## config.mk

```make
export PLATFORM = asap7
export DESIGN_NAME = pmu_sequencer_flat
export DESIGN_NICKNAME = d
export VERILOG_FILES = /design/src/rtl/pmu_sequencer_pkg.sv /design/src/rtl/pmu_sequencer_if.sv /design/src/rtl/pmu_dcnt.sv /design/src/rtl/pmu_sequencer.sv /design/src/flat_wrapper.sv
export SDC_FILE = /design/constraint.sdc
export NUM_CORES = 1
export LEC_CHECK = 0
export BUFFER_PORTS_ARGS = -buffer_cell BUFx4_ASAP7_75t_R
export CORE_UTILIZATION = 55
export CORNER = WC
export CTS_BUF_LIST = BUFx8_ASAP7_75t_R
export CTS_CLUSTER_SIZE = 40
export DETAILED_ROUTE_END_ITERATION = 12
export GPL_TIMING_DRIVEN = 0
export PLACE_DENSITY = 0.83
export SYNTH_ARGS = -nofsm -noshare
export SYNTH_HDL_FRONTEND = slang
export SYNTH_SLANG_ARGS = --single-unit
```

## constraint.sdc

```tcl
# times in ps, capacitances in fF
create_clock -name clk -period 420 [get_ports clk]
set_input_delay 21 -clock clk [delete_from_list [all_inputs] [get_ports clk]]
set_output_delay 21 -clock clk [all_outputs]
set_load 10 [all_outputs]
```

## src/rtl/pmu_sequencer_pkg.sv

```systemverilog
// Shared mcu51 PMU definitions: sequencer state encodings, rst_cause bit
// positions, and the reset-kind encoding that selects which reset fan-out
// lines are asserted while the sequencer sits in RESET.
package pmu_sequencer_pkg;

    typedef enum logic [2:0] {
        PMU_RESET = 3'd0,
        PMU_RUN   = 3'd1,
        PMU_IDLE  = 3'd2,
        PMU_STOP  = 3'd3,
        PMU_WAKE  = 3'd4
    } pmu_state_e;

    localparam int CAUSE_POR = 0;
    localparam int CAUSE_WDT = 1;
    localparam int CAUSE_SW  = 2;

    typedef enum logic [1:0] {
        KIND_POR  = 2'd0,
        KIND_WDT  = 2'd1,
        KIND_SW   = 2'd2,
        KIND_BOTH = 2'd3
    } rst_kind_e;

    // Only called when at least one of wdts/srst is high.
    function automatic rst_kind_e kind_from_src(input logic wdts, input logic srst);
        if (wdts && srst) begin
            return KIND_BOTH;
        end
        if (wdts) begin
            return KIND_WDT;
        end
        return KIND_SW;
    endfunction

endpackage

```

## src/rtl/pmu_sequencer_if.sv

```systemverilog
// PMU sequencer signal bundle.
//   master : requester side (reset sources, PCON requests, wakeup, cause clear)
//   slave  : the sequencer (clock enables, resume pulse, reset fan-out, status)
interface pmu_sequencer_if;

    logic       wdts;
    logic       srst;
    logic       idle_req;
    logic       stop_req;
    logic       int_req;
    logic       cause_clr;
    logic       clkcpu_en;
    logic       clkper_en;
    logic       cpu_resume;
    logic       rst_out;
    logic       rsttowdt;
    logic       rsttosrst;
    logic [2:0] pmu_state;
    logic [2:0] rst_cause;

    modport master (
        output wdts, srst, idle_req, stop_req, int_req, cause_clr,
        input  clkcpu_en, clkper_en, cpu_resume, rst_out, rsttowdt,
               rsttosrst, pmu_state, rst_cause
    );

    modport slave (
        input  wdts, srst, idle_req, stop_req, int_req, cause_clr,
        output clkcpu_en, clkper_en, cpu_resume, rst_out, rsttowdt,
               rsttosrst, pmu_state, rst_cause
    );

endinterface

```

## src/rtl/pmu_dcnt.sv

```systemverilog
// Loadable saturating down-counter shared by the reset-stretch and
// oscillator-settle waits.
//   clk, rst  : clock, async active-high reset (counter goes to RST_VAL)
//   load      : load load_val (has priority over dec)
//   load_val  : value to load
//   dec       : decrement by one, holding at zero
//   zero      : counter currently equals zero
module pmu_dcnt #(
    parameter int               CNT_W   = 8,
    parameter logic [CNT_W-1:0] RST_VAL = '0
) (
    input  logic             clk,
    input  logic             rst,
    input  logic             load,
    input  logic [CNT_W-1:0] load_val,
    input  logic             dec,
    output logic             zero
);

    logic [CNT_W-1:0] cnt_q;
    logic [CNT_W-1:0] cnt_d;

    always_comb begin
        cnt_d = cnt_q;
        if (load) begin
            cnt_d = load_val;
        end else if (dec && (cnt_q != '0)) begin
            cnt_d = cnt_q - 1'b1;
        end
    end

    always_ff @(posedge clk or posedge rst) begin
        if (rst) begin
            cnt_q <= RST_VAL;
        end else begin
            cnt_q <= cnt_d;
        end
    end

    assign zero = (cnt_q == '0);

endmodule

```

## src/rtl/pmu_sequencer.sv

```systemverilog
// mcu51 power-management and reset sequencer. Sequences Idle/Stop entry and
// exit, waits for the oscillator to settle after Stop, stretches every reset
// source into a fixed-width reset and records the reset cause. All outputs
// are registered and reflect the state entered on the same edge.
//   clk  : free-running (ungated) system clock
//   rst  : async active-high hardware reset (power-on)
//   bus  : pmu_sequencer_if.slave - requests in, enables/resets/status out
//
// state | meaning
// RESET | reset fan-out asserted, clocks enabled, stretching the reset
// RUN   | normal operation, both clocks running
// IDLE  | CPU clock gated, peripherals running, waiting for int_req
// STOP  | all clocks gated, waiting for int_req
// WAKE  | clocks still gated while the oscillator settles
module pmu_sequencer
    import pmu_sequencer_pkg::*;
#(
    parameter int RST_HOLD = 16,
    parameter int WAKE_CYC = 256,
    parameter int CNT_W    = 8
) (
    input  logic        clk,
    input  logic        rst,
    pmu_sequencer_if.slave bus
);

    localparam logic [CNT_W-1:0] RST_LOAD  = CNT_W'(RST_HOLD - 1);
    localparam logic [CNT_W-1:0] WAKE_LOAD = CNT_W'(WAKE_CYC - 1);

    pmu_state_e state_q, state_d;
    rst_kind_e  kind_q, kind_d;
    logic [2:0] cause_q, cause_d;
    logic       clkcpu_en_q, clkcpu_en_d;
    logic       clkper_en_q, clkper_en_d;
    logic       cpu_resume_q, cpu_resume_d;
    logic       rst_out_q, rst_out_d;
    logic       rsttowdt_q, rsttowdt_d;
    logic       rsttosrst_q, rsttosrst_d;

    logic             cnt_load;
    logic [CNT_W-1:0] cnt_load_val;
    logic             cnt_dec;
    logic             cnt_zero;

    pmu_dcnt #(
        .CNT_W   (CNT_W),
        .RST_VAL (RST_LOAD)
    ) u_dcnt (
        .clk      (clk),
        .rst      (rst),
        .load     (cnt_load),
        .load_val (cnt_load_val),
        .dec      (cnt_dec),
        .zero     (cnt_zero)
    );

    // Next state and counter control.
    always_comb begin
        state_d      = state_q;
        kind_d       = kind_q;
        cpu_resume_d = 1'b0;
        cnt_load     = 1'b0;
        cnt_load_val = RST_LOAD;
        cnt_dec      = 1'b0;

        if (bus.wdts || bus.srst) begin
            // A source still high keeps reloading, so the stretch is
            // measured from the last source cycle.
            state_d  = PMU_RESET;
            kind_d   = kind_from_src(bus.wdts, bus.srst);
            cnt_load = 1'b1;
        end else begin
            unique case (state_q)
                PMU_RESET: begin
                    if (cnt_zero) begin
                        state_d = PMU_RUN;
                    end else begin
                        cnt_dec = 1'b1;
                    end
                end
                PMU_RUN: begin
                    // A pending wakeup cancels a low-power request outright.
                    if (!bus.int_req) begin
                        if (bus.stop_req) begin
                            state_d = PMU_STOP;
                        end else if (bus.idle_req) begin
                            state_d = PMU_IDLE;
                        end
                    end
                end
                PMU_IDLE: begin
                    if (bus.int_req) begin
                        state_d      = PMU_RUN;
                        cpu_resume_d = 1'b1;
                    end
                end
                PMU_STOP: begin
                    if (bus.int_req) begin
                        state_d      = PMU_WAKE;
                        cnt_load     = 1'b1;
                        cnt_load_val = WAKE_LOAD;
                    end
                end
                PMU_WAKE: begin
                    if (cnt_zero) begin
                        state_d      = PMU_RUN;
                        cpu_resume_d = 1'b1;
                    end else begin
                        cnt_dec = 1'b1;
                    end
                end
                default: begin
                    state_d  = PMU_RESET;
                    kind_d   = KIND_POR;
                    cnt_load = 1'b1;
                end
            endcase
        end
    end

    // Output decode from the state being entered, so every output is a flop
    // that changes on the same edge as the state.
    always_comb begin
        clkcpu_en_d = 1'b0;
        clkper_en_d = 1'b0;
        rst_out_d   = 1'b0;
        rsttowdt_d  = 1'b0;
        rsttosrst_d = 1'b0;
        unique case (state_d)
            PMU_RESET: begin
                clkcpu_en_d = 1'b1;
                clkper_en_d = 1'b1;
                rst_out_d   = 1'b1;
                // The watchdog is not reset by its own overflow and SRST is
                // not reset by a software request, so the cause stays visible.
                rsttowdt_d  = (kind_d != KIND_WDT);
                rsttosrst_d = (kind_d != KIND_SW);
            end
            PMU_RUN: begin
                clkcpu_en_d = 1'b1;
                clkper_en_d = 1'b1;
            end
            PMU_IDLE: begin
                clkper_en_d = 1'b1;
            end
            default: begin
            end
        endcase
    end

    // Setting a cause bit wins over a simultaneous clear.
    always_comb begin
        cause_d = bus.cause_clr ? 3'b000 : cause_q;
        if (bus.wdts) begin
            cause_d[CAUSE_WDT] = 1'b1;
        end
        if (bus.srst) begin
            cause_d[CAUSE_SW] = 1'b1;
        end
    end

    always_ff @(posedge clk or posedge rst) begin
        if (rst) begin
            state_q      <= PMU_RESET;
            kind_q       <= KIND_POR;
            cause_q      <= 3'b001;
            clkcpu_en_q  <= 1'b0;
            clkper_en_q  <= 1'b0;
            cpu_resume_q <= 1'b0;
            rst_out_q    <= 1'b1;
            rsttowdt_q   <= 1'b1;
            rsttosrst_q  <= 1'b1;
        end else begin
            state_q      <= state_d;
            kind_q       <= kind_d;
            cause_q      <= cause_d;
            clkcpu_en_q  <= clkcpu_en_d;
            clkper_en_q  <= clkper_en_d;
            cpu_resume_q <= cpu_resume_d;
            rst_out_q    <= rst_out_d;
            rsttowdt_q   <= rsttowdt_d;
            rsttosrst_q  <= rsttosrst_d;
        end
    end

    assign bus.clkcpu_en  = clkcpu_en_q;
    assign bus.clkper_en  = clkper_en_q;
    assign bus.cpu_resume = cpu_resume_q;
    assign bus.rst_out    = rst_out_q;
    assign bus.rsttowdt   = rsttowdt_q;
    assign bus.rsttosrst  = rsttosrst_q;
    assign bus.pmu_state  = state_q;
    assign bus.rst_cause  = cause_q;

endmodule

```

## src/flat_wrapper.sv

```systemverilog
// flat-port wrapper written by rule: the top's interface ports become plain ports
module pmu_sequencer_flat import pmu_sequencer_pkg::*;
#(
    parameter int RST_HOLD = 16,
    parameter int WAKE_CYC = 256,
    parameter int CNT_W    = 8
)
  (clk, rst, bus_wdts, bus_srst, bus_idle_req, bus_stop_req, bus_int_req, bus_cause_clr, bus_clkcpu_en, bus_clkper_en, bus_cpu_resume, bus_rst_out, bus_rsttowdt, bus_rsttosrst, bus_pmu_state, bus_rst_cause);
  pmu_sequencer_if bus_i ();
  input  logic clk;
  input  logic rst;
  input wire logic [$bits(bus_i.wdts)-1:0] bus_wdts;
  input wire logic [$bits(bus_i.srst)-1:0] bus_srst;
  input wire logic [$bits(bus_i.idle_req)-1:0] bus_idle_req;
  input wire logic [$bits(bus_i.stop_req)-1:0] bus_stop_req;
  input wire logic [$bits(bus_i.int_req)-1:0] bus_int_req;
  input wire logic [$bits(bus_i.cause_clr)-1:0] bus_cause_clr;
  output wire logic [$bits(bus_i.clkcpu_en)-1:0] bus_clkcpu_en;
  output wire logic [$bits(bus_i.clkper_en)-1:0] bus_clkper_en;
  output wire logic [$bits(bus_i.cpu_resume)-1:0] bus_cpu_resume;
  output wire logic [$bits(bus_i.rst_out)-1:0] bus_rst_out;
  output wire logic [$bits(bus_i.rsttowdt)-1:0] bus_rsttowdt;
  output wire logic [$bits(bus_i.rsttosrst)-1:0] bus_rsttosrst;
  output wire logic [$bits(bus_i.pmu_state)-1:0] bus_pmu_state;
  output wire logic [$bits(bus_i.rst_cause)-1:0] bus_rst_cause;
  assign bus_i.wdts = bus_wdts;
  assign bus_i.srst = bus_srst;
  assign bus_i.idle_req = bus_idle_req;
  assign bus_i.stop_req = bus_stop_req;
  assign bus_i.int_req = bus_int_req;
  assign bus_i.cause_clr = bus_cause_clr;
  assign bus_clkcpu_en = bus_i.clkcpu_en;
  assign bus_clkper_en = bus_i.clkper_en;
  assign bus_cpu_resume = bus_i.cpu_resume;
  assign bus_rst_out = bus_i.rst_out;
  assign bus_rsttowdt = bus_i.rsttowdt;
  assign bus_rsttosrst = bus_i.rsttosrst;
  assign bus_pmu_state = bus_i.pmu_state;
  assign bus_rst_cause = bus_i.rst_cause;
  pmu_sequencer #(.RST_HOLD(RST_HOLD), .WAKE_CYC(WAKE_CYC), .CNT_W(CNT_W)) u_core (.clk(clk), .rst(rst), .bus(bus_i));
endmodule
```

# [After elaboration in Yosys (flattened, before gate mapping)]
# Cells that the tools add are included.
[op_classes] addsub=1 n_eq_ne=8 muxes=41 reduce_logical=15
[ops] operator="two-way mux 8 bit" count=5
[ops] operator="two-way mux 3 bit" count=8
[ops] operator="two-way mux 1 bit" count=19
[ops] operator="two-way mux 2 bit" count=6
[ops] operator="case mux 3 bit (4 select lines)" count=1
[ops] operator="== test 3 x 2 -> 1 bit, second input constant" count=3
[ops] operator="zero test 8 bit" count=1
[ops] operator="nonzero test 8 bit" count=1
[ops] operator="subtractor 8 x 1 -> 8 bit, second input constant" count=1
[ops] operator="== test 3 x 1 -> 1 bit, second input constant" count=2
[ops] operator="zero test 3 bit" count=2
[ops] operator="nonzero test 2 bit" count=3
[ops] operator="OR reduction 5 bit" count=1
[ops] operator="case mux 1 bit (2 select lines)" count=2
[ops] operator="OR reduction 2 bit" count=2
[ops] operator="OR reduction 4 bit" count=1
[ops] operator="== test 3 bit, second input constant" count=1
[ops] operator="OR reduction 3 bit" count=1
[ops] operator="logical AND 1 bit" count=2
[ops] operator="!= test 2 x 1 -> 1 bit, second input constant" count=1
[ops] operator="!= test 2 bit, second input constant" count=1
[ops] operator="logical OR 1 bit" count=1
[totals] register_bits=22

# [Depth between registers and ports, before layout]
[depth] ltp_word=10 mapped_depth=5 ltp_nobuf=5

# [Modules after synthesis]
# A second synthesis with hierarchy kept.
[unflattened] cells_unflattened=137 area_unflattened_um2=19.158
[by_module_without_submodules] mod="pmu_sequencer" n_inst=1 cells_per_inst=76 area_each_um2=10.848 seq_area_each_um2=5.307
[by_module_without_submodules] mod="pmu_dcnt" n_inst=1 cells_per_inst=61 area_each_um2=8.311 seq_area_each_um2=3.033

# [Worst setup path before layout]
# OpenSTA, ideal clock, no wires.
[synth_path] kind="register -> register" from="register u_core.u_dcnt.cnt_q[0]" to="register u_core.u_dcnt.cnt_q[4]" setup_time_ps=39.8 arrival_ps=363.8 slack_ps=16.3 stages_incl_launch_ff=6 period_less_slack_ps=403.7 path_cell_list="DFFASRHQNx1 -> AND4x2 -> AOI211x1 -> OR3x2 -> OA21x2 -> OAI21x1"
[synth_between] elab_chain_cells=6 elab_cells_between_ends=10 cone_classes="add/sub: 1; mux: 5; reduce/logical: 4"
[synth_rtl] element="start: declaration" line="pmu_dcnt.sv:20" text="logic [CNT_W-1:0] cnt_q;"
[synth_rtl] element="start signal: assignment" line="pmu_dcnt.sv:36" text="cnt_q <= cnt_d;"
[synth_rtl] element="parallel branches: the longest is 6 deep, another holds subtractor 8 x 1 -> 8 bit"
# Several ways; the timed one is not identified. The select of a mux whose other input is x is not followed.
# A chain may end at the register's enable or synchronous reset.

# [Final worst setup path]
[layout_path] from="register u_core.u_dcnt.cnt_q[2]" to="register u_core.rsttowdt_q (netlist: u_core.bus.rsttowdt)"
[layout_between] elab_chain_cells=6
[layout_rtl] element="zero test 8 bit" line="pmu_dcnt.sv:40" text="assign zero = (cnt_q == '0);"
[layout_rtl] element="two-way mux 3 bit" line="pmu_sequencer.sv:75, pmu_sequencer.sv:105"
[layout_rtl] element="case mux 3 bit (4 select lines)" line="pmu_sequencer.sv:73" text="unique case (state_q)"
[layout_rtl] element="two-way mux 3 bit" line="pmu_sequencer.sv:66" text="if (bus.wdts || bus.srst) begin"
[layout_rtl] element="zero test 3 bit" line="pmu_sequencer.sv:129" text="unique case (state_d)"
[layout_rtl] element="two-way mux 1 bit" line="pmu_sequencer.sv:129"
[layout_rtl] element="net u_core.rsttowdt_d" line="pmu_sequencer.sv:37" text="logic rsttowdt_q, rsttowdt_d;"
[layout_rtl] element="end signal: assignment" line="pmu_sequencer.sv:181" text="rsttowdt_q <= rsttowdt_d;"
[layout_rtl] element="end: declaration" line="pmu_sequencer.sv:37"
# The timed path passes the listed nets, and every way through them passes these cells.

==> flow_metrics.tcl <==
set metrics [dict create \
    clkTransAtPathRegs_ps 24 \
    hp-class "in2reg" \
    final-seq-area_um2 8.340 \
    ys_warn_count 1 \
    reg2regPathDepth 6 \
    design_area_um2 21.51 \
    gp_congestion 0.4919 \
    yosysSeqAreaShare_pct 51.95 \
    totalNegativeSetupSlack_ps 0 \
    place_area_um2 20.02 \
    rsz0062_at_grt "no" \
    yosysUniqueCellTypes 23 \
    stdcell_count 202 \
    dieArea_um2 54.79 \
    grt_pass1_wl_um 459 \
    drive_gt1_share_pct 36.59 \
    pwr_density_cell_nw_per_um2 3956 \
    diodes 0 \
    grt_usage_pct 6.784 \
    via_per_inst 5.713 \
    use_m4_pct 2.075 \
    relSlewSlack_pct 68.68 \
    die_h_um 7.402 \
    fin_nets 173 \
    drv_cap 0 \
    wl_m3_um 139 \
    hp-start "bus_cause_clr" \
    arrival_ps 438 \
    grt_max_degree 23 \
    preCtsSetupSlack_ps -11.97 \
    clk_path_buf_depth 2 \
    htreeDepth 1 \
    skew_ps 3.075 \
    drt-m2-wl_um 98 \
    synthesis.area_um2 16.05 \
    dr.pass1.iters 3 \
    synth_area_leader_cell "DFFASRHQNx1" \
    vdd_ir_drop_max_mv 2.864 \
    top_usage_layer "M2" \
    cts_tree "done" \
    syn_to_final_growth_pct 33.97 \
    fmax_mhz 2502 \
    route.detailed.wl_per_inst_um 1.381 \
    route.m4.wl_um 31 \
    critPathKind "reg2reg" \
    cp-end-kind "flop" \
    utilization_pct 78.42 \
    place_inst 188 \
    grtUsagem2_pct 14.51 \
    whs_path_depth 3 \
    die_w_um 7.402 \
    cp.required_ps 458 \
    tightest_slew_ps 100.2 \
    fill_cells 135 \
    final-hold-violation-count 0 \
    start_kind "flop" \
    io_pins 20 \
    ant_nets 0 \
    syn_inst 110 \
    port_buffers 19 \
    status "finished, final reports clean" \
    fin_ws_ps 20.35 \
    ctsRootBufferMaster "BUFx8" \
    syn_area_per_cell_um2 0.1459 \
    reg2reg_from "u_core.u_dcnt.cnt_q[2]" \
    worstPathMaxFanout 6 \
    startpoint "u_core.u_dcnt.cnt_q[2]" \
    cts.sinks 22 \
    grt_pass1_vias 1060 \
    p_leak_nw 243.6 \
    fp-row-count 19 \
    design.core.area_um2 27.43 \
    fin_crit_ps 399.6 \
    synth_seq_cells 22 \
    maxSlewViolCount 0 \
    fin_crit_sh_pct 95.15 \
    totalWireLength_um 279 \
    gr-total-overflow 0 \
    initial_core_util_pct 58.53 \
    clock_latency_ps 64 \
    drc 0 \
    grt_use_m3_pct 14.14 \
    synth_top_area_share_pct 51.95 \
    setup_viol 0 \
    multi_input_area_um2 6.546 \
    via_count 1154 \
    drt_iter0_markers 5 \
    cts_made_buffers 3 \
    synth_top_cells_by_area "DFFASRHQNx1, INVx1, OAI21x1" \
    hpwlAfterDp_um 201.5 \
]
## what timing repair did
action,CTS,global route
setup endpoints to repair,1,3
resized for setup,0,0
gates cloned,0,0
hold buffers,1,1
pin swaps,1,0
setup buffers,3,3
endpoints found under the hold margin,3,4
## cells in the final DEF (no fill, tap or decap)
cell	n
OR3x2	1
NOR2x1	3
AND4x1	3
DFFASRHQNx1	22
XNOR2x2	4
BUFx2	7
INVx2	2
INVx3	1
OR4x1	2
BUFx4	19
INVx1	23
AND5x1	1
OR2x2	4
AND2x4	1
AOI21x1	2
AOI211x1	1
OR3x1	5
AO21x1	5
BUFx6f	2
AO221x1	1
AND3x1	5
OA21x2	7
NAND2x1	1
AND2x2	4
BUFx3	1
TIEHIx1	22
BUFx8	3
OAI21x1	8
AND4x2	4
## critical path, stage by stage (launching register included)
cell and delay, ps:
DFFASRHQNx1 100, AND4x2 76, AOI211x1 48, BUFx2 45
AOI21x1 32, AND2x4 41, OA21x2 32
## cells in the mapped netlist
library cell and instances:
OA21x2 7, XNOR2x2 4, OR2x2 4, AND2x4 1, AOI211x1 1, INVx1 23
INVx2 2, OR3x1 5, NOR2x1 3, TIEHIx1 1, AND4x2 4, DFFASRHQNx1 22
NAND2x1 1, AND5x1 1, AND3x1 5, AND2x2 4, AND4x1 3, OAI21x1 8
OR4x1 2, OR3x2 1, AO21x1 5, AOI21x1 2, AO221x1 1
## through the flow
| step | power (mW) | hold WS [ps] |
|---|---|---|
| 5_1_grt | 0.08760 | 1.190 |
| 3_5_place_dp | 0.04970 | 49.75 |
| 6_report | 0.08507 | 0.8850 |
| 3_3_place_gp | 0.04951 | 49.82 |
| 4_1_cts | 0.08429 | 1.197 |
| 2_1_floorplan | 0.04598 | 13.05 |
## cell families (layout without fill, tap and decap cells)
kind of cell              count (synthesis)  in the layout  share of synthesized area [%]
other                                     1             22                         0.2725
xor gates and xnor gates                  4              4                          3.996
DFF                                      22             22                          51.95
AOI/OAI and AO/OA                        24             24                          16.44
buffers and inverters                    25             58                          6.994
and+or+nand+nor                          34             34                          20.35
## path summary, 6_finish.rpt
path | end | slack, ps
min | u_core.bus.rst_cause[2] | 0.9
min reg2reg | u_core.bus.rst_cause[0] | 81
min in group asynchronous | u_core.u_dcnt.cnt_q[0] | 16
max in group asynchronous | u_core.bus.rst_cause[0] | 279
max reg2reg | u_core.bus.rsttowdt | 20
max | u_core.bus.rsttowdt | 20
## report_power, final
group | switching, mW | total, mW | internal (mW)
Clock | 0.0151 | 0.0349 | 0.0198
Combinational | 0.00772 | 0.0129 | 0.00505
Sequential | 0.000624 | 0.0372 | 0.0365
## sequential cells by signal, summed over array words and instances, names as in the netlist, 2 cells and up
signal                count
u_core.u_dcnt.cnt_q       8
u_core.bus.pmu_state      3
u_core.bus.rst_cause      3
u_core.kind_q             2
## cell type report
| type | instances | share of cell area [%] |
|---|---|---|
| clock buffer | 3 | 2.441 |
| clock inverter | 1 | 0.3390 |
| inverter | 25 | 5.220 |
| multi-input combinational | 62 | 30.44 |
| sequential | 22 | 38.78 |
| tap | 38 | 5.153 |
| tie | 22 | 4.475 |
| timing repair buffer | 29 | 13.15 |
## per-layer routing
metal | vias up | share of wire (%)
M7 | - | 0
M6 | 0 | 0
M5 | 0 | 3.6
M4 | 14 | 11
M3 | 82 | 50
M2 | 610 | 35
M1 | 448 | -
(Power assumes the default switching activity.)
